File: src/rtl/time_keeper.sv
// time_keeper: hh:mm:ss BCD time-of-day counter with a manual set mode.
// Ports: clkMSec/resetN clock and async reset. changeSec is the async seconds level.
//        setEn/setField/setInc drive set mode. The six BCD digits give the time.
//        tick and rollover are one-cycle status pulses.
module time_keeper #(
   parameter int SYNC_STAGES = 2
) (
   input  logic       clkMSec,
   input  logic       resetN,
   input  logic       changeSec,
   input  logic       setEn,
   input  logic [1:0] setField,
   input  logic       setInc,
   output logic [3:0] secOnes,
   output logic [2:0] secTens,
   output logic [3:0] minOnes,
   output logic [2:0] minTens,
   output logic [3:0] hrOnes,
   output logic [1:0] hrTens,
   output logic       tick,
   output logic       rollover
);

   logic [SYNC_STAGES-1:0] sync_q;
   logic                   hist_q;
   logic                   inc_q;

   logic [3:0] secO_q, secO_d;
   logic [2:0] secT_q, secT_d;
   logic [3:0] minO_q, minO_d;
   logic [2:0] minT_q, minT_d;
   logic [3:0] hrO_q, hrO_d;
   logic [1:0] hrT_q, hrT_d;
   logic       tick_q, tick_d;
   logic       roll_q, roll_d;

   logic secEdge, incEdge;
   logic secWrap, minWrap, hrWrap;

   // 00..59 field increment, wrapping within the field
   function automatic logic [6:0] inc60(input logic [2:0] t,
                                        input logic [3:0] o);
      if (o == 4'd9) begin
         if (t == 3'd5) return 7'd0;
         return {t + 3'd1, 4'd0};
      end
      return {t, o + 4'd1};
   endfunction

   // 00..23 field increment, wrapping within the field
   function automatic logic [5:0] inc24(input logic [1:0] t,
                                        input logic [3:0] o);
      if (t == 2'd2 && o == 4'd3) return 6'd0;
      if (o == 4'd9) return {t + 2'd1, 4'd0};
      return {t, o + 4'd1};
   endfunction

   // Synchronizer and history flops reset high so a level already
   // high at reset release is never seen as a rising edge.
   always_ff @(posedge clkMSec or negedge resetN) begin
      if (!resetN) begin
         sync_q <= '1;
         hist_q <= 1'b1;
         inc_q  <= 1'b1;
      end else begin
         sync_q <= {sync_q[SYNC_STAGES-2:0], changeSec};
         hist_q <= sync_q[SYNC_STAGES-1];
         inc_q  <= setInc;
      end
   end

   assign secEdge = sync_q[SYNC_STAGES-1] & ~hist_q;
   assign incEdge = setInc & ~inc_q;

   assign secWrap = (secT_q == 3'd5) && (secO_q == 4'd9);
   assign minWrap = (minT_q == 3'd5) && (minO_q == 4'd9);
   assign hrWrap  = (hrT_q == 2'd2) && (hrO_q == 4'd3);

   always_comb begin
      secO_d = secO_q;
      secT_d = secT_q;
      minO_d = minO_q;
      minT_d = minT_q;
      hrO_d  = hrO_q;
      hrT_d  = hrT_q;
      tick_d = 1'b0;
      roll_d = 1'b0;
      if (setEn) begin
         // set mode swallows secEdge; only the selected field moves
         if (incEdge) begin
            unique case (setField)
               2'd0: {secT_d, secO_d} = inc60(secT_q, secO_q);
               2'd1: {minT_d, minO_d} = inc60(minT_q, minO_q);
               2'd2: {hrT_d, hrO_d}   = inc24(hrT_q, hrO_q);
               default: ;
            endcase
         end
      end else if (secEdge) begin
         tick_d = 1'b1;
         {secT_d, secO_d} = inc60(secT_q, secO_q);
         if (secWrap) begin
            {minT_d, minO_d} = inc60(minT_q, minO_q);
            if (minWrap) begin
               {hrT_d, hrO_d} = inc24(hrT_q, hrO_q);
               roll_d = hrWrap;
            end
         end
      end
   end

   always_ff @(posedge clkMSec or negedge resetN) begin
      if (!resetN) begin
         secO_q <= '0;
         secT_q <= '0;
         minO_q <= '0;
         minT_q <= '0;
         hrO_q  <= '0;
         hrT_q  <= '0;
         tick_q <= 1'b0;
         roll_q <= 1'b0;
      end else begin
         secO_q <= secO_d;
         secT_q <= secT_d;
         minO_q <= minO_d;
         minT_q <= minT_d;
         hrO_q  <= hrO_d;
         hrT_q  <= hrT_d;
         tick_q <= tick_d;
         roll_q <= roll_d;
      end
   end

   assign secOnes  = secO_q;
   assign secTens  = secT_q;
   assign minOnes  = minO_q;
   assign minTens  = minT_q;
   assign hrOnes   = hrO_q;
   assign hrTens   = hrT_q;
   assign tick     = tick_q;
   assign rollover = roll_q;

endmodule

File: config.mk
export PLATFORM = ihp-sg13g2
export DESIGN_NAME = time_keeper
export DESIGN_NICKNAME = d
export VERILOG_FILES = /design/src/rtl/time_keeper.sv
export SDC_FILE = /design/constraint.sdc
export NUM_CORES = 1
export LEC_CHECK = 0
export BUFFER_PORTS_ARGS = -buffer_cell sg13g2_buf_2
export CORE_MARGIN = 22
export CORE_UTILIZATION = 58
export CTS_CLUSTER_SIZE = 6
export DETAILED_ROUTE_END_ITERATION = 6
export PLACE_DENSITY = 0.84
export SYNTH_ARGS = -nofsm -noshare
export SYNTH_HDL_FRONTEND = slang
export SYNTH_SLANG_ARGS = --single-unit
File: constraint.sdc
create_clock -name clkMSec -period 1.79 [get_ports clkMSec]
set_input_delay 0.179 -clock clkMSec [delete_from_list [all_inputs] [get_ports clkMSec]]
set_output_delay 0.179 -clock clkMSec [all_outputs]
set_load 0.01 [all_outputs]
File: ihp-sg13g2_excerpts/config.mk
# From ihp-sg13g2/config.mk (excerpt)
# A value set with ?= is a default, which the design's own settings replace.
export DONT_USE_CELLS += \
sg13g2_lgcp_1 \
sg13g2_sighold \
sg13g2_slgcp_1 \
sg13g2_dfrbp_2
export IO_PLACER_V ?= Metal2
export IO_PLACER_H ?= Metal3
export MIN_ROUTING_LAYER    ?= Metal2
export MAX_ROUTING_LAYER    ?= Metal5
File: ihp-sg13g2_excerpts/tech.lef
# From ihp-sg13g2/lef/sg13g2_tech.lef (excerpt)
LAYER Metal1
  TYPE ROUTING ;
  DIRECTION HORIZONTAL ;
  PITCH 0.42 ;
  WIDTH 0.16 ;
END Metal1
LAYER Metal2
  TYPE ROUTING ;
  DIRECTION VERTICAL ;
  PITCH 0.48 ;
  WIDTH 0.20 ;
END Metal2
LAYER Metal3
  TYPE ROUTING ;
  DIRECTION HORIZONTAL ;
  PITCH 0.42 ;
  WIDTH 0.20 ;
END Metal3
LAYER Metal4
  TYPE ROUTING ;
  DIRECTION VERTICAL ;
  PITCH 0.48 ;
  WIDTH 0.20 ;
END Metal4
LAYER Metal5
  TYPE ROUTING ;
  DIRECTION HORIZONTAL ;
  PITCH 0.42 ;
  WIDTH 0.20 ;
END Metal5
# From ihp-sg13g2/lef/sg13g2_stdcell.lef (excerpt)
SITE CoreSite
  CLASS CORE ;
  SIZE 0.48 BY 3.78 ;
END CoreSite
File: ihp-sg13g2_excerpts/setRC.tcl
# From ihp-sg13g2/setRC.tcl (excerpt)
# kohm/um and pF/um, for estimates until the routed wires are extracted.
set_layer_rc -layer Metal2 -resistance 2.53519E-03 -capacitance 1.69121E-04
set_layer_rc -layer Metal3 -resistance 1.54329E-03 -capacitance 1.82832E-04
set_layer_rc -layer Metal4 -resistance 6.31424E-04 -capacitance 1.66454E-04
set_layer_rc -layer Metal5 -resistance 6.84051E-04 -capacitance 8.57431E-05
set_wire_rc -signal -resistance 2.07259E-03 -capacitance 1.73072E-04
set_wire_rc -clock -resistance 2.48603E-03 -capacitance 1.44812E-04
File: ihp-sg13g2_excerpts/cells.lib
/* Parts of the Liberty data used for synthesis and timing (excerpt, values as in the source).
   Cells: for some kinds of gate, the type with the most instances after synthesis (run 1). It also
   covers part of the worst setup path after synthesis (run 1). Delay tables are given for some arcs
   of that path, cut to the rows and columns near its slews and loads. Where several tables fit an
   arc's edges, the slowest sets its delay; tables that set no delay on this path are left out.
   Everything else is left out. */
/* ihp-sg13g2/lib/sg13g2_stdcell_typ_1p20V_25C.lib */
library (sg13g2_stdcell_typ_1p20V_25C) {
  delay_model : table_lookup;
  capacitive_load_unit (1,pf);
  leakage_power_unit : "1pW";
  time_unit : "1ns";
  voltage_unit : "1V";
  nom_temperature : 25;
  nom_voltage : 1.2;
  operating_conditions (sg13g2_stdcell_typ_1p20V_25C) {
    process : 1;
    temperature : 25;
    voltage : 1.2;
  }
  lu_table_template (TIMING_DELAY_7x7ds1) {
    variable_1 : input_net_transition;
    variable_2 : total_output_net_capacitance;
  }
  cell (sg13g2_a21o_1) {
    area : 12.7008;
    pin (X) {
      direction : "output";
      function : "((A1*A2)+B1)";
      timing () {
        related_pin : "A2";
        timing_sense : positive_unate;
        timing_type : combinational;
        when : "!B1";
        cell_rise (TIMING_DELAY_7x7ds1) {
          index_1 ("0.0186, 0.0966, 0.174");
          index_2 ("0.001, 0.0234, 0.039");
          values ( \
            "0.0846909, 0.155278, 0.199183", \
            "0.117911, 0.188922, 0.232824", \
            "0.142171, 0.214277, 0.258252" \
          );
        }
      }
    }
    pin (A1) {
      direction : "input";
      capacitance : 0.00271758;
    }
    pin (A2) {
      direction : "input";
      capacitance : 0.00280734;
    }
    pin (B1) {
      direction : "input";
      capacitance : 0.00263163;
    }
  }
  cell (sg13g2_buf_8) {
    area : 23.5872;
    pin (X) {
      direction : "output";
      function : "A";
      timing () {
        related_pin : "A";
        timing_sense : positive_unate;
        timing_type : combinational;
        cell_rise (TIMING_DELAY_7x7ds1) {
          index_1 ("0.0186, 0.0966, 0.174");
          index_2 ("0.001, 0.1872");
          values ( \
            "0.0558704, 0.128711", \
            "0.0936785, 0.167695", \
            "0.118276, 0.194256" \
          );
        }
      }
    }
    pin (A) {
      direction : "input";
      capacitance : 0.00856578;
    }
  }
  cell (sg13g2_dfrbpq_1) {
    area : 48.9888;
    cell_leakage_power : 510.516;
    pin (Q) {
      direction : "output";
      function : "IQ";
      timing () {
        related_pin : "CLK";
        timing_sense : non_unate;
        timing_type : rising_edge;
        cell_fall (TIMING_DELAY_7x7ds1) {
          index_1 ("0.0186, 0.0966, 0.174");
          index_2 ("0.0234, 0.039");
          values ( \
            "0.209118, 0.243731", \
            "0.246853, 0.281603", \
            "0.272107, 0.306819" \
          );
        }
      }
    }
    pin (CLK) {
      direction : "input";
      capacitance : 0.00276968;
    }
    pin (D) {
      direction : "input";
      capacitance : 0.00141962;
    }
    pin (RESET_B) {
      direction : "input";
      capacitance : 0.00508666;
    }
    ff (IQ,IQN) {
      clear : "RESET_B'";
      clocked_on : "CLK";
      next_state : "D";
    }
  }
  cell (sg13g2_inv_1) {
    area : 5.4432;
    cell_leakage_power : 63.0032;
    pin (Y) {
      direction : "output";
      function : "!(A)";
    }
    pin (A) {
      direction : "input";
      capacitance : 0.00286745;
    }
  }
  cell (sg13g2_nand2_1) {
    area : 7.2576;
    cell_leakage_power : 81.2456;
    pin (Y) {
      direction : "output";
      function : "!(A*B)";
    }
    pin (A) {
      direction : "input";
      capacitance : 0.00288593;
    }
    pin (B) {
      direction : "input";
      capacitance : 0.00297812;
    }
  }
  cell (sg13g2_nand2b_2) {
    area : 14.5152;
    pin (Y) {
      direction : "output";
      function : "!(!A_N*B)";
      timing () {
        related_pin : "A_N";
        timing_sense : positive_unate;
        timing_type : combinational;
        cell_fall (TIMING_DELAY_7x7ds1) {
          index_1 ("0.0186, 0.0966, 0.174");
          index_2 ("0.001, 0.0468");
          values ( \
            "0.0842136, 0.188233", \
            "0.122387, 0.226631", \
            "0.148539, 0.254066" \
          );
        }
      }
    }
    pin (A_N) {
      direction : "input";
      capacitance : 0.00219968;
    }
    pin (B) {
      direction : "input";
      capacitance : 0.00561566;
    }
  }
  cell (sg13g2_nor2b_1) {
    area : 9.072;
    cell_leakage_power : 130.258;
    pin (Y) {
      direction : "output";
      function : "!(A+!B_N)";
    }
    pin (A) {
      direction : "input";
      capacitance : 0.00292348;
    }
    pin (B_N) {
      direction : "input";
      capacitance : 0.00226593;
    }
  }
  cell (sg13g2_nor4_2) {
    area : 21.7728;
    pin (Y) {
      direction : "output";
      function : "!(A+B+C+D)";
      timing () {
        related_pin : "B";
        timing_sense : negative_unate;
        timing_type : combinational;
        cell_rise (TIMING_DELAY_7x7ds1) {
          index_1 ("0.0186, 0.0966");
          index_2 ("0.001, 0.0468, 0.078");
          values ( \
            "0.106402, 0.381209, 0.565723", \
            "0.131772, 0.407908, 0.592791" \
          );
        }
      }
    }
    pin (A) {
      direction : "input";
      capacitance : 0.00575888;
    }
    pin (B) {
      direction : "input";
      capacitance : 0.00571716;
    }
    pin (C) {
      direction : "input";
      capacitance : 0.00567206;
    }
    pin (D) {
      direction : "input";
      capacitance : 0.00553397;
    }
  }
}
* Yosys cells after proc, flatten, opt, wreduce, memory -nomap -nowiden
Index checks and enable logic that the tools add are counted.
** Operators by class
- Muxes and demuxes :: 102
- Bitwise operators :: 4
- $mul :: 0
- Divide/modulo/power cells :: 0
- Shifts and indexed selects :: 0
- Add/subtract/negate cells :: 6
- Order comparisons :: 0
- Reduce and logical (&&, ||, !) cells :: 16
- Eq/ne operators :: 16
** Operators with widths (count)
- 7-bit two-way mux :: 14
- 4-bit two-way mux :: 15
- 1-bit two-way mux :: 52
- 6-bit two-way mux :: 6
- 3-bit two-way mux :: 9
- 4-bit by 1-bit adder with 4-bit output (second input constant) :: 3
- 4-bit == test (second input constant) :: 3
- 2-bit two-way mux :: 6
- 2-bit by 1-bit != test with 1-bit output (second input constant) :: 6
- 5-bit AND reduction :: 2
- 2-bit nonzero test :: 5
- 7-bit AND reduction :: 1
- 3-bit by 1-bit adder with 3-bit output (second input constant) :: 2
- 3-bit == test (second input constant) :: 2
- 6-bit AND reduction :: 1
- 2-bit == test (second input constant) :: 2
- 4-bit by 2-bit == test with 1-bit output (second input constant) :: 1
- 4-bit AND reduction :: 1
- 1-bit logical AND :: 3
- 3-bit by 1-bit != test with 1-bit output (second input constant) :: 1
- 3-bit AND reduction :: 1
- 3-bit nonzero test :: 1
- 2-bit by 1-bit adder with 2-bit output (second input constant) :: 1
- 1-bit bitwise AND :: 2
- other kinds (3) :: 4
** Word-level totals
- Bits in latches :: 0
- Memory bits (writable) :: 0
- Register bits after elaboration :: 26
- Memory bits (read-only) :: 0
- Bits of input ports :: 7
- Memories :: 0

* Logic depth before layout (Yosys ltp)
Gate-level depths: netlist (run 1).
- Word-level depth :: 18
- Gate-level depth with buffers :: 6

* Least setup slack after synthesis (run 1)
OpenSTA, ideal clock, no wires.
- Path type :: reg2reg
- Start :: reg secO_q[1] (netlist: secOnes[1])
- End :: reg minT_q[2] (netlist: minTens[2])
- Required time :: 1671 ps
- Stages on the path, launching flop included :: 7
- Setup slack :: 647 ps
- Library setup time :: 119 ps
- Data arrival time :: 1024 ps
- Buffers on the path :: 1
- Cells stage by stage :: dfrbpq_1 > nand2b_2 > nor4_2 > a21o_1 > buf_8 > nand3b_1 > mux2_1
** On the way
- Word-level cells in the longest chain between the ends :: 4
** RTL lines
- from (decl) :: RTL line 28 : logic [3:0] secO_q, secO_d;
- from (signal assigned) :: RTL line 122 : secO_q <= secO_d;
- 4-bit == test :: RTL line 75 : assign secWrap = (secT_q == 3'd5) && (secO_q == 4'd9);
- 1-bit logical AND :: RTL line 75
- 2-bit nonzero test (no line)
- 6-bit AND reduction (no line)
- to (signal assigned) :: RTL line 125 : minT_q <= minT_d;
- to (decl) :: RTL line 31 : logic [2:0] minT_q, minT_d;
Every way passes these cells.
A chain may end at the register's enable or synchronous reset.

* Worst setup path in the final report (run 1)
Ends and elaborated chain as after synthesis.

* Cells and area after synthesis (run 1), for the excerpt's cell types
** Instances and area
- dfrbpq_1 :: count 26, total area 1273.7 um^2
- nor2b_1 :: count 10, total area 90.7 um^2
- nand2_1 :: count 8, total area 58.1 um^2
- inv_1 :: count 8, total area 43.5 um^2
- nor4_2 :: count 2, total area 43.5 um^2
- nand2b_2 :: count 2, total area 29.0 um^2
- a21o_1 :: count 2, total area 25.4 um^2
- buf_8 :: count 1, total area 23.6 um^2
- types not in the excerpt (21) :: count 67, total area 769.3 um^2
- all cells :: count 126, total area 2356.9 um^2

* Cell delays on the worst setup path before layout (run 1)
OpenSTA, ideal clock, no wires.
** Launch
- Path type :: reg2reg
- Launch clock arrival :: 0.0000 ns
** Arc by arc
- dfrbpq_1 :: timing arc CLK to Q, edge in and out rise to fall, input transition 0.0000 ns, output load 0.0288 pF, arc delay 0.2122 ns, output arrival 0.2122 ns
- nand2b_2 :: timing arc A_N to Y, edge in and out fall to fall, input transition 0.0948 ns, output load 0.0088 pF, arc delay 0.1393 ns, output arrival 0.3514 ns
- nor4_2 :: timing arc B to Y, edge in and out fall to rise, input transition 0.0534 ns, output load 0.0090 pF, arc delay 0.1660 ns, output arrival 0.5174 ns
- a21o_1 :: timing arc A2 to X, edge in and out rise to rise, input transition 0.1397 ns, output load 0.0087 pF, arc delay 0.1561 ns, output arrival 0.6735 ns
- buf_8 :: timing arc A to X, edge in and out rise to rise, input transition 0.0518 ns, output load 0.0242 pF, arc delay 0.0811 ns, output arrival 0.7546 ns
- nand3b_1 :: timing arc B to Y, edge in and out rise to fall, input transition 0.0270 ns, output load 0.0100 pF, arc delay 0.1141 ns, output arrival 0.8686 ns
- mux2_1 :: timing arc S to X, edge in and out fall to rise, input transition 0.1166 ns, output load 0.0014 pF, arc delay 0.1555 ns, output arrival 1.0241 ns
** At the end point
- Data arrival time :: 1.0241 ns
- Required time :: 1.6713 ns
- Setup slack :: 0.6472 ns

==> results.yml, run 1 <==
place:
  gp_congestion: 0.491
  numPortBuffers: 28
  dp_hpwl_um: 3210
routing:
  via_per_inst: 6.07
  wl_per_cell_um: 24.2
  vias: 1002
  wl_metal4_um: 94
  routed_wl_um: 3990
  metal2Wirelength_um: 2280
  antenna_left: 0
  wl_metal3_um: 1620
  dr.pass1.iters: 4
  drcViolationCount: 0
  drt_first_iter_violations: 65
  highest-signal-layer: "Metal4"
sta:
  rsz0062_at_grt: "no"
  timing.fmax_ghz: 0.803
  fin_crit_ns: 1.24
  setup-tns-final_ns: 0
  fin_skew_ns: 0.0102
  final.period_utilization_pct: 69.5
  worst_pin_slew_ns: 0.386
  fanout_violations: 0
  drv_slew: 0
  slew_headroom_pct: 84.6
  setup_viol: 0
  hold_viol_final: 0
cells_and_area:
  fin_util_pct: 69.9
  n_antenna_cell: 0
  area.growth.synth_to_final_pct: 13.7
  final_cell_mix: "33 x buf_2, 26 x dfrbpq_1, 10 x inv_1, 10 x nor2b_1"
  layout_commonest_cell: "buf_2"
  final_nets: 172
  drive_above_1_share_pct: 23.6
yosys:
  synth_area_um2: 2360
  synth_area_leaders: "dfrbpq_1 54%, mux2_1 4.6%, nor2b_1 3.8%"
  synth.top_cell.area_share_pct: 54.0
  synthesis.nets: 133
  yosysSeqAreaShare_pct: 54.0
  ys.flop_type: "dfrbpq_1"
  syn_inst: 126
  synth_cell_type_count: 29
  ys.warnings.count: 1
  syn_avg_cell_area_um2: 18.7
  synth_area_leader_cell: "dfrbpq_1"
  ys_seq_elements: 26
power:
  p_sw_share_pct: 26.4
  p_int_mw: 1.32
  peakVddDrop_mv: 3.92
  clock_power_share_pct: 9.7
  p_sw_uw: 475
  power_density_nw_per_um2: 671
  power.leakage_nw: 85.7
  seqPwrFrac_pct: 63.1
  p_comb_share_pct: 27.2
  p_total_mw: 1.80
die:
  boundaryPins: 29
  die_h_um: 108
  initial_core_util_pct: 61.5
  core_area_um2: 3830
  die-area_um2: 11600
  die_w_um: 108
  taps: 0
  rows: 16
worst_setup_path:
  crit_fanout: 8
  cp-start-kind: "register"
  worstSetupPathType: "reg2reg"
  end_kind: "register"
  worst_ep_arrival_time_ns: 1.33
  required_ns: 1.88
clock_network:
  clk_pin_slew_ns: 0.07
  cts_root_buf: "buf_2"
  clk_latency_ns: 0.21
  ctsHoldBuffers: 0
  cts_tree: "done"
  numCtsBuffers: 5
  htree_levels: 2
  cts_max_path_buffers: 2
  cts_setup_buffers: 0
  cts_repair_resize_count: 0
  cts.sinks: 26
global_route:
  grt_pass1_vias: 1012
  grt_max_degree: 9
  grt_pass1_wl_um: 6320
  antenna_found_initial: 0
  track_usage_pct: 5.20
  grt_overflow: 0
flow_run:
  maxCapViolCount: 0
min_path:
  holdCritPathClass: "in2reg"
status:
  status: "finished, final reports clean"
flip-flops by register name (all words and copies together) (netlist names):
signal    cells
hrOnes        4
minOnes       4
secOnes       4
minTens       3
secTens       3
hrTens        2
sync_q        2
hist_q        1
inc_q         1
rollover      1
tick          1
power by group through the flow:
stage / clock network [mW] / logic, mW / registers [mW]
global route: 0.201 / 0.542 / 1.15
global placement: 0 / 0.479 / 1.14
CTS: 0.180 / 0.501 / 1.13
detailed placement: 0 / 0.498 / 1.15
finish: 0.174 / 0.490 / 1.13
floorplan: 0 / 0.256 / 1.17
cell type report:
type                            instances  area (um^2)
Timing Repair Buffer                   33          290
Clock inverter                          2         10.9
Sequential cell                        26         1270
Inverter                                8         43.5
Multi-Input combinational cell         91         1020
Clock buffer                            5         45.4
Fill cell                             184         1150
path summary, 6_finish.rpt:
path,from,endpoint,slack (ns),cells after the start
setup / recovery,secOnes[1]$_DFFE_PN0P_,minTens[2]$_DFFE_PN0P_,0.55,5
hold / removal,changeSec,sync_q[0]$_DFF_PN1_,0.07,2
setup reg to reg,secOnes[1]$_DFFE_PN0P_,minTens[2]$_DFFE_PN0P_,0.55,5
hold reg to reg,sync_q[0]$_DFF_PN1_,sync_q[1]$_DFF_PN1_,0.21,0
max in group asynchronous,resetN,minTens[1]$_DFFE_PN0P_,1.11,3
min in group asynchronous,resetN,hrTens[1]$_DFFE_PN0P_,0.19,1
cells by family (layout without fill, tap and decap cells):
| group | count (synthesis) | after routing | share of synthesized area [%] |
|---|---|---|---|
| AO/OA/AOI/OAI | 12 | 12 | 5.46 |
| XOR/XNOR | 8 | 8 | 4.93 |
| buffers and inverters | 9 | 48 | 2.85 |
| flip-flops | 26 | 26 | 54.0 |
| multiplexers | 7 | 7 | 5.47 |
| AND/OR/NAND/NOR | 64 | 64 | 27.3 |
stage by stage:
step,setup slack (ns),area (um^2),cells,hold slack (ns)
floorplan,0.647,2360,126,0.184
global route,0.473,2680,165,0.0499
global placement,0.619,2620,158,0.186
finish,0.545,2680,165,0.0725
detailed placement,0.575,2620,158,0.188
CTS,0.540,2680,165,0.0651
synthesized netlist by cell type, drive strengths merged (5+ instances only):
cell and instances:
nor4 6, nand2b 7, nand3 5, nor2 8, xnor2 6, nand4 7, nor2b 10, mux2 7
nand2 8, dfrbpq 26, o21ai 6, nand3b 5, inv 8
critical path, stage by stage (launching register included):
cell and delay (ns):
dfrbpq_1 0.25, nand2b_2 0.14, nor4_2 0.17, a21o_1 0.23, nand3b_1 0.16, mux2_1 0.16
layer usage:
metal | track usage [%] | up-vias
Metal1 | - | 539
Metal2 | 14.4 | 442
Metal3 | 7.22 | 21
Metal4 | 0.131 | 0
Metal5 | 0 | -
Power figures use the tool's default switching activity.
==> run 2, diff against run 1 <==
--- a/config.mk
+++ b/config.mk
@@ -5,12 +5,13 @@
 export SDC_FILE = /design/constraint.sdc
 export NUM_CORES = 1
 export LEC_CHECK = 0
+export ABC_AREA = 1
 export BUFFER_PORTS_ARGS = -buffer_cell sg13g2_buf_2
 export CORE_MARGIN = 22
-export CORE_UTILIZATION = 58
+export CORE_UTILIZATION = 54
 export CTS_CLUSTER_SIZE = 6
 export DETAILED_ROUTE_END_ITERATION = 6
-export PLACE_DENSITY = 0.84
+export PLACE_DENSITY = 0.79
 export SYNTH_ARGS = -nofsm -noshare
 export SYNTH_HDL_FRONTEND = slang
 export SYNTH_SLANG_ARGS = --single-unit
==> constraint.sdc (replaced) <==
create_clock -name clkMSec -period 1.2 [get_ports clkMSec]
set_input_delay 0.12 -clock clkMSec [delete_from_list [all_inputs] [get_ports clkMSec]]
set_output_delay 0.12 -clock clkMSec [all_outputs]
set_load 0.01 [all_outputs]
==> results.yml, run 2 <==
global_route:
  grt_max_degree: 9
  grt_overflow: 0
  grt_pass1_vias: 1103
  grt_pass1_wl_um: 6810
  antenna_found_initial: 0
  track_usage_pct: 5.06
worst_setup_path:
  r2r_slack_ns: 0.1
  r2r_end: "hrTens[0]$_DFFE_PN0P_"
  cp-start-kind: "register"
  worstSetupPathType: "reg2reg"
  crit_fanout: 6
  end_kind: "register"
  worst_ep_arrival_time_ns: 1.19
  r2r-start: "secOnes[1]$_DFFE_PN0P_"
  worst_r2r_path_depth: 9
  required_ns: 1.29
cells_and_area:
  layout_commonest_cell: "buf_2"
  final_cells: 192
  num-fill-cells: 227
  n_antenna_cell: 0
  final_nets: 199
  fin_util_pct: 65.0
  design_area_um2: 2750
  final_cell_mix: "33 x buf_2, 28 x nand2_1, 23 x dfrbpq_1, 19 x inv_1, 14 x nand3_1"
  drive_above_1_share_pct: 24.0
  area.growth.synth_to_final_pct: 16.0
power:
  power.leakage_nw: 104
  power_density_nw_per_um2: 895
  p_total_mw: 2.46
  peakVddDrop_mv: 5.93
yosys:
  synth_area_um2: 2370
  ys.flop_type: "dfrbpq_1"
  synth_cell_type_count: 21
  synth_area_leader_cell: "dfrbpq_1"
  yosysSeqAreaShare_pct: 53.8
  synthesis.nets: 154
  syn_inst: 147
  synth.most_common_cell: "nand2_1"
  ys.warnings.count: 1
  ys_seq_elements: 26
  syn_avg_cell_area_um2: 16.1
  yosys-top-cells-count: "28 x nand2_1, 26 x dfrbpq_1, 17 x inv_1"
  synth.top_cell.area_share_pct: 53.8
  synth_area_leaders: "dfrbpq_1 54%, nand2_1 8.6%, nand3_1 5.4%"
status:
  status: "finished, final reports clean"
clock_network:
  numCtsBuffers: 5
  cts_root_buf: "buf_2"
  cts.sinks: 26
  cts_max_path_buffers: 2
  cts_tree: "done"
  clk_pin_slew_ns: 0.08
  htree_levels: 2
  clk_latency_ns: 0.21
sta:
  timing.fmax_ghz: 0.907
  fin_ws_ns: 0.0970
  hold_ws_ns: 0.0247
  fin_skew_ns: 0.00984
  setup_viol: 0
  final.period_utilization_pct: 91.9
  setup-tns-final_ns: 0
  fanout_violations: 0
  drv_slew: 0
  worst_pin_slew_ns: 0.245
  slew_headroom_pct: 90.2
  fin_crit_ns: 1.10
  hold_viol_final: 0
routing:
  antenna_left: 0
  routed_wl_um: 4300
  drt_first_iter_violations: 71
  drcViolationCount: 0
  vias: 1082
  via_per_inst: 5.64
  dr.pass1.iters: 4
  wl_per_cell_um: 22.4
place:
  numPortBuffers: 28
  gp_congestion: 0.518
  dp_hpwl_um: 3440
  place_area_um2: 2650
  dp.cells: 182
  preCtsSetupSlack_ns: 0.0972
die:
  core_area_um2: 4230
  initial_core_util_pct: 56.0
  die_h_um: 110
  taps: 0
  boundaryPins: 29
  rows: 17
  die_w_um: 110
  die-area_um2: 12100
min_path:
  whs_endpoint: "inc_q$_DFF_PN1_"
  min_path_cells: 2
  holdCritPathClass: "in2reg"
  hp-start: "setInc"
flow_run:
  maxCapViolCount: 0
## run 2: per-layer routing
metal	vias to the layer above	track usage, %	routed length, um
Metal2	473	13.5	2440
Metal5	-	0	0
Metal1	586	-	-
Metal3	23	7.29	1730
Metal4	0	0.357	128
## run 2: what timing repair did
| action | in CTS | in global routing |
|---|---|---|
| setup endpoints to repair | 0 | 5 |
| hold buffers | 0 | 1 |
| setup buffers | 0 | 2 |
| endpoints found under the hold margin | 0 | 1 |
| gates resized for setup | 0 | 3 |
## run 2: critical path, cell delays in order, from the launching register on
cell and delay [ns]:
dfrbpq_2 0.23, inv_4 0.03, nand2_2 0.05, nor2_2 0.10, nand3_1 0.14, nand2b_2 0.09, buf_1 0.12, nand3_1 0.11
nand2_1 0.05, nand2_1 0.05
## run 2: how the worst max path moves through the flow
stage / start / to / slack [ns]
2_1_floorplan: secOnes[0]$_DFFE_PN0P_ / minTens[0]$_DFFE_PN0P_ / 0.21
3_3_place_gp: secOnes[1]$_DFFE_PN0P_ / hrTens[1]$_DFFE_PN0P_ / 0.18
3_5_place_dp: secOnes[1]$_DFFE_PN0P_ / hrTens[0]$_DFFE_PN0P_ / 0.1
4_1_cts: secTens[0]$_DFFE_PN0P_ / hrTens[0]$_DFFE_PN0P_ / 0.07
5_1_grt: secOnes[1]$_DFFE_PN0P_ / hrTens[0]$_DFFE_PN0P_ / -0.0005
6_report: secOnes[1]$_DFFE_PN0P_ / hrTens[0]$_DFFE_PN0P_ / 0.1
## run 2: power breakdown
| group | switching (mW) | internal, mW | total, mW |
|---|---|---|---|
| logic | 0.345 | 0.289 | 0.634 |
| clock network | 0.175 | 0.0889 | 0.264 |
| registers | 0.129 | 1.43 | 1.56 |
## run 2: area by class of cell
class | count | area [um^2] | area share (%)
inverter | 19 | 114 | 4.16
sequential | 26 | 1280 | 46.6
multi-input combinational | 100 | 947 | 34.5
timing repair buffer | 40 | 350 | 12.7
clock inverter | 2 | 10.9 | 0.396
clock buffer | 5 | 45.4 | 1.65
## run 2: cells by family after synthesis
logic type | Yosys count | share of synthesized area [%]
xor gates and xnor gates | 11 | 6.74
buffers and inverters | 21 | 6.21
DFF | 26 | 53.8
and+or+nand+nor | 70 | 25.5
AOI/OAI and AO/OA | 19 | 7.74
==> run 3, diff against run 2 <==
--- a/config.mk
+++ b/config.mk
@@ -11,6 +11,7 @@
 export CORE_UTILIZATION = 54
 export CTS_CLUSTER_SIZE = 6
 export DETAILED_ROUTE_END_ITERATION = 6
+export HOLD_SLACK_MARGIN = 0.12
 export PLACE_DENSITY = 0.79
 export SYNTH_ARGS = -nofsm -noshare
 export SYNTH_HDL_FRONTEND = slang
==> results.yml, run 3 (synthesis results as in run 2) <==
status:
  status: "finished, final reports clean"
place:
  dp_hpwl_um: 3440
  numPortBuffers: 28
  place_area_um2: 2650
  gp_congestion: 0.518
global_route:
  grt_pass1_vias: 1115
  grt_pass1_wl_um: 6830
  use_metal3_pct: 7.29
  grt_max_degree: 9
  grt_busiest_layer: "Metal2"
  track_usage_pct: 5.08
  grt_overflow: 0
  grtUsagemetal2_pct: 13.6
  antenna_found_initial: 0
  grt_util_metal4_pct: 0.357
power:
  power_density_nw_per_um2: 877
  p_total_mw: 2.46
  peakVddDrop_mv: 5.48
  power.leakage_nw: 102
clock_network:
  clk_pin_slew_ns: 0.07
  numCtsBuffers: 5
  cts_tree: "done"
  clk_latency_ns: 0.21
  cts_max_path_buffers: 2
  cts_root_buf: "buf_2"
  cts.sinks: 26
  htree_levels: 2
worst_setup_path:
  crit_fanout: 6
  cp-start-kind: "register"
  worst_r2r_path_depth: 7
  critPathLaunch: "secOnes[1]$_DFFE_PN0P_"
  worstSetupPathType: "reg2reg"
  end_kind: "register"
  r2r-start: "secOnes[1]$_DFFE_PN0P_"
  required_ns: 1.29
  worst_ep_arrival_time_ns: 1.19
  r2r_slack_ns: 0.09
sta:
  fin_skew_ns: 0.00886
  drv_slew: 0
  final.period_utilization_pct: 92.2
  setup-tns-final_ns: 0
  hold_viol_final: 0
  timing.fmax_ghz: 0.904
  fin_crit_ns: 1.11
  slew_headroom_pct: 89.9
  fanout_violations: 0
  worst_pin_slew_ns: 0.252
  setup_viol: 0
die:
  boundaryPins: 29
  rows: 17
  taps: 0
  initial_core_util_pct: 56.0
  die-area_um2: 12100
  die_h_um: 110
  die_w_um: 110
  core_area_um2: 4230
routing:
  vias: 1088
  drcViolationCount: 0
  wl_metal4_um: 73
  drt_first_iter_violations: 71
  dr.pass1.iters: 4
  wl_per_cell_um: 22.0
  antenna_left: 0
  via_per_inst: 5.58
  routed_wl_um: 4300
  wl_metal3_um: 1740
  metal2Wirelength_um: 2490
cells_and_area:
  area.growth.synth_to_final_pct: 18.5
  final_cell_mix: "32 x buf_2, 28 x nand2_1, 25 x dfrbpq_1, 19 x inv_1, 14 x nand3_1"
  n_antenna_cell: 0
  num-fill-cells: 224
  layout_commonest_cell: "buf_2"
  design_area_um2: 2810
  drive_above_1_share_pct: 22.6
  final_nets: 202
min_path:
  min_path_cells: 0
  holdCritPathClass: "reg2reg"
  hp-start: "sync_q[0]$_DFF_PN1_"
flow_run:
  maxCapViolCount: 0
[run 3: cell types whose count changed in the layout (fill, tap and decap cells not counted), sizes merged]
cell         previous run  this run
dlygate4sd3             1         3
dlygate4sd2             0         1
[run 3: path summary, 6_finish.rpt]
path                                     endpoint
min in group asynchronous   hrOnes[2]$_DFFE_PN0P_
max                        minTens[0]$_DFFE_PN0P_
max in group asynchronous  minTens[2]$_DFFE_PN0P_
max reg2reg                minTens[0]$_DFFE_PN0P_
min                           sync_q[1]$_DFF_PN1_
min reg2reg                   sync_q[1]$_DFF_PN1_
[run 3: final cells by class]
cell class              instances  area (um^2)  area share, %
clock buffers                   5         45.4           1.62
clock inverters                 2         10.9          0.388
inverters                      19          114           4.08
multi-input cells             100          947           33.8
flip-flops and latches         26         1280           45.5
repair buffers                 43          412           14.7
[run 3: what timing repair did]
item	in CTS	in global routing
setup endpoints to repair	0	7
setup buffers	0	3
hold endpoints to repair	4	0
gates resized for setup	0	4
hold buffers	4	0
[run 3: layer usage]
metal / vias to the layer above / share of wire, %
Metal5: - / 0
Metal4: 0 / 1.7
Metal1: 593 / -
Metal3: 10 / 40
Metal2: 485 / 58
[run 3: power breakdown]
part           internal [mW]  switching (mW)  total (mW)
clock network         0.0889           0.176       0.265
logic                  0.295           0.345       0.640
registers               1.43           0.129        1.55
total                   1.81           0.650        2.46
[run 3: through the flow]
stage	hold slack, ns	setup slack (ns)	instances	util, %
floorplan	0.171	0.208	147	-
global placement	0.187	0.175	182	62.8
detailed placement	0.188	0.0972	182	62.8
CTS	0.209	0.00810	193	65.7
global route	0.221	-0.00232	195	66.4
finish	0.207	0.0938	195	66.4
[run 3: worst max-delay path, cell delays in order (launching register included)]
cell and delay (ns):
dfrbpq_1 0.24, inv_4 0.04, nand2_2 0.05, nor2_2 0.10, nand3_1 0.14, nand2b_2 0.11
nand3_1 0.17, xnor2_1 0.13
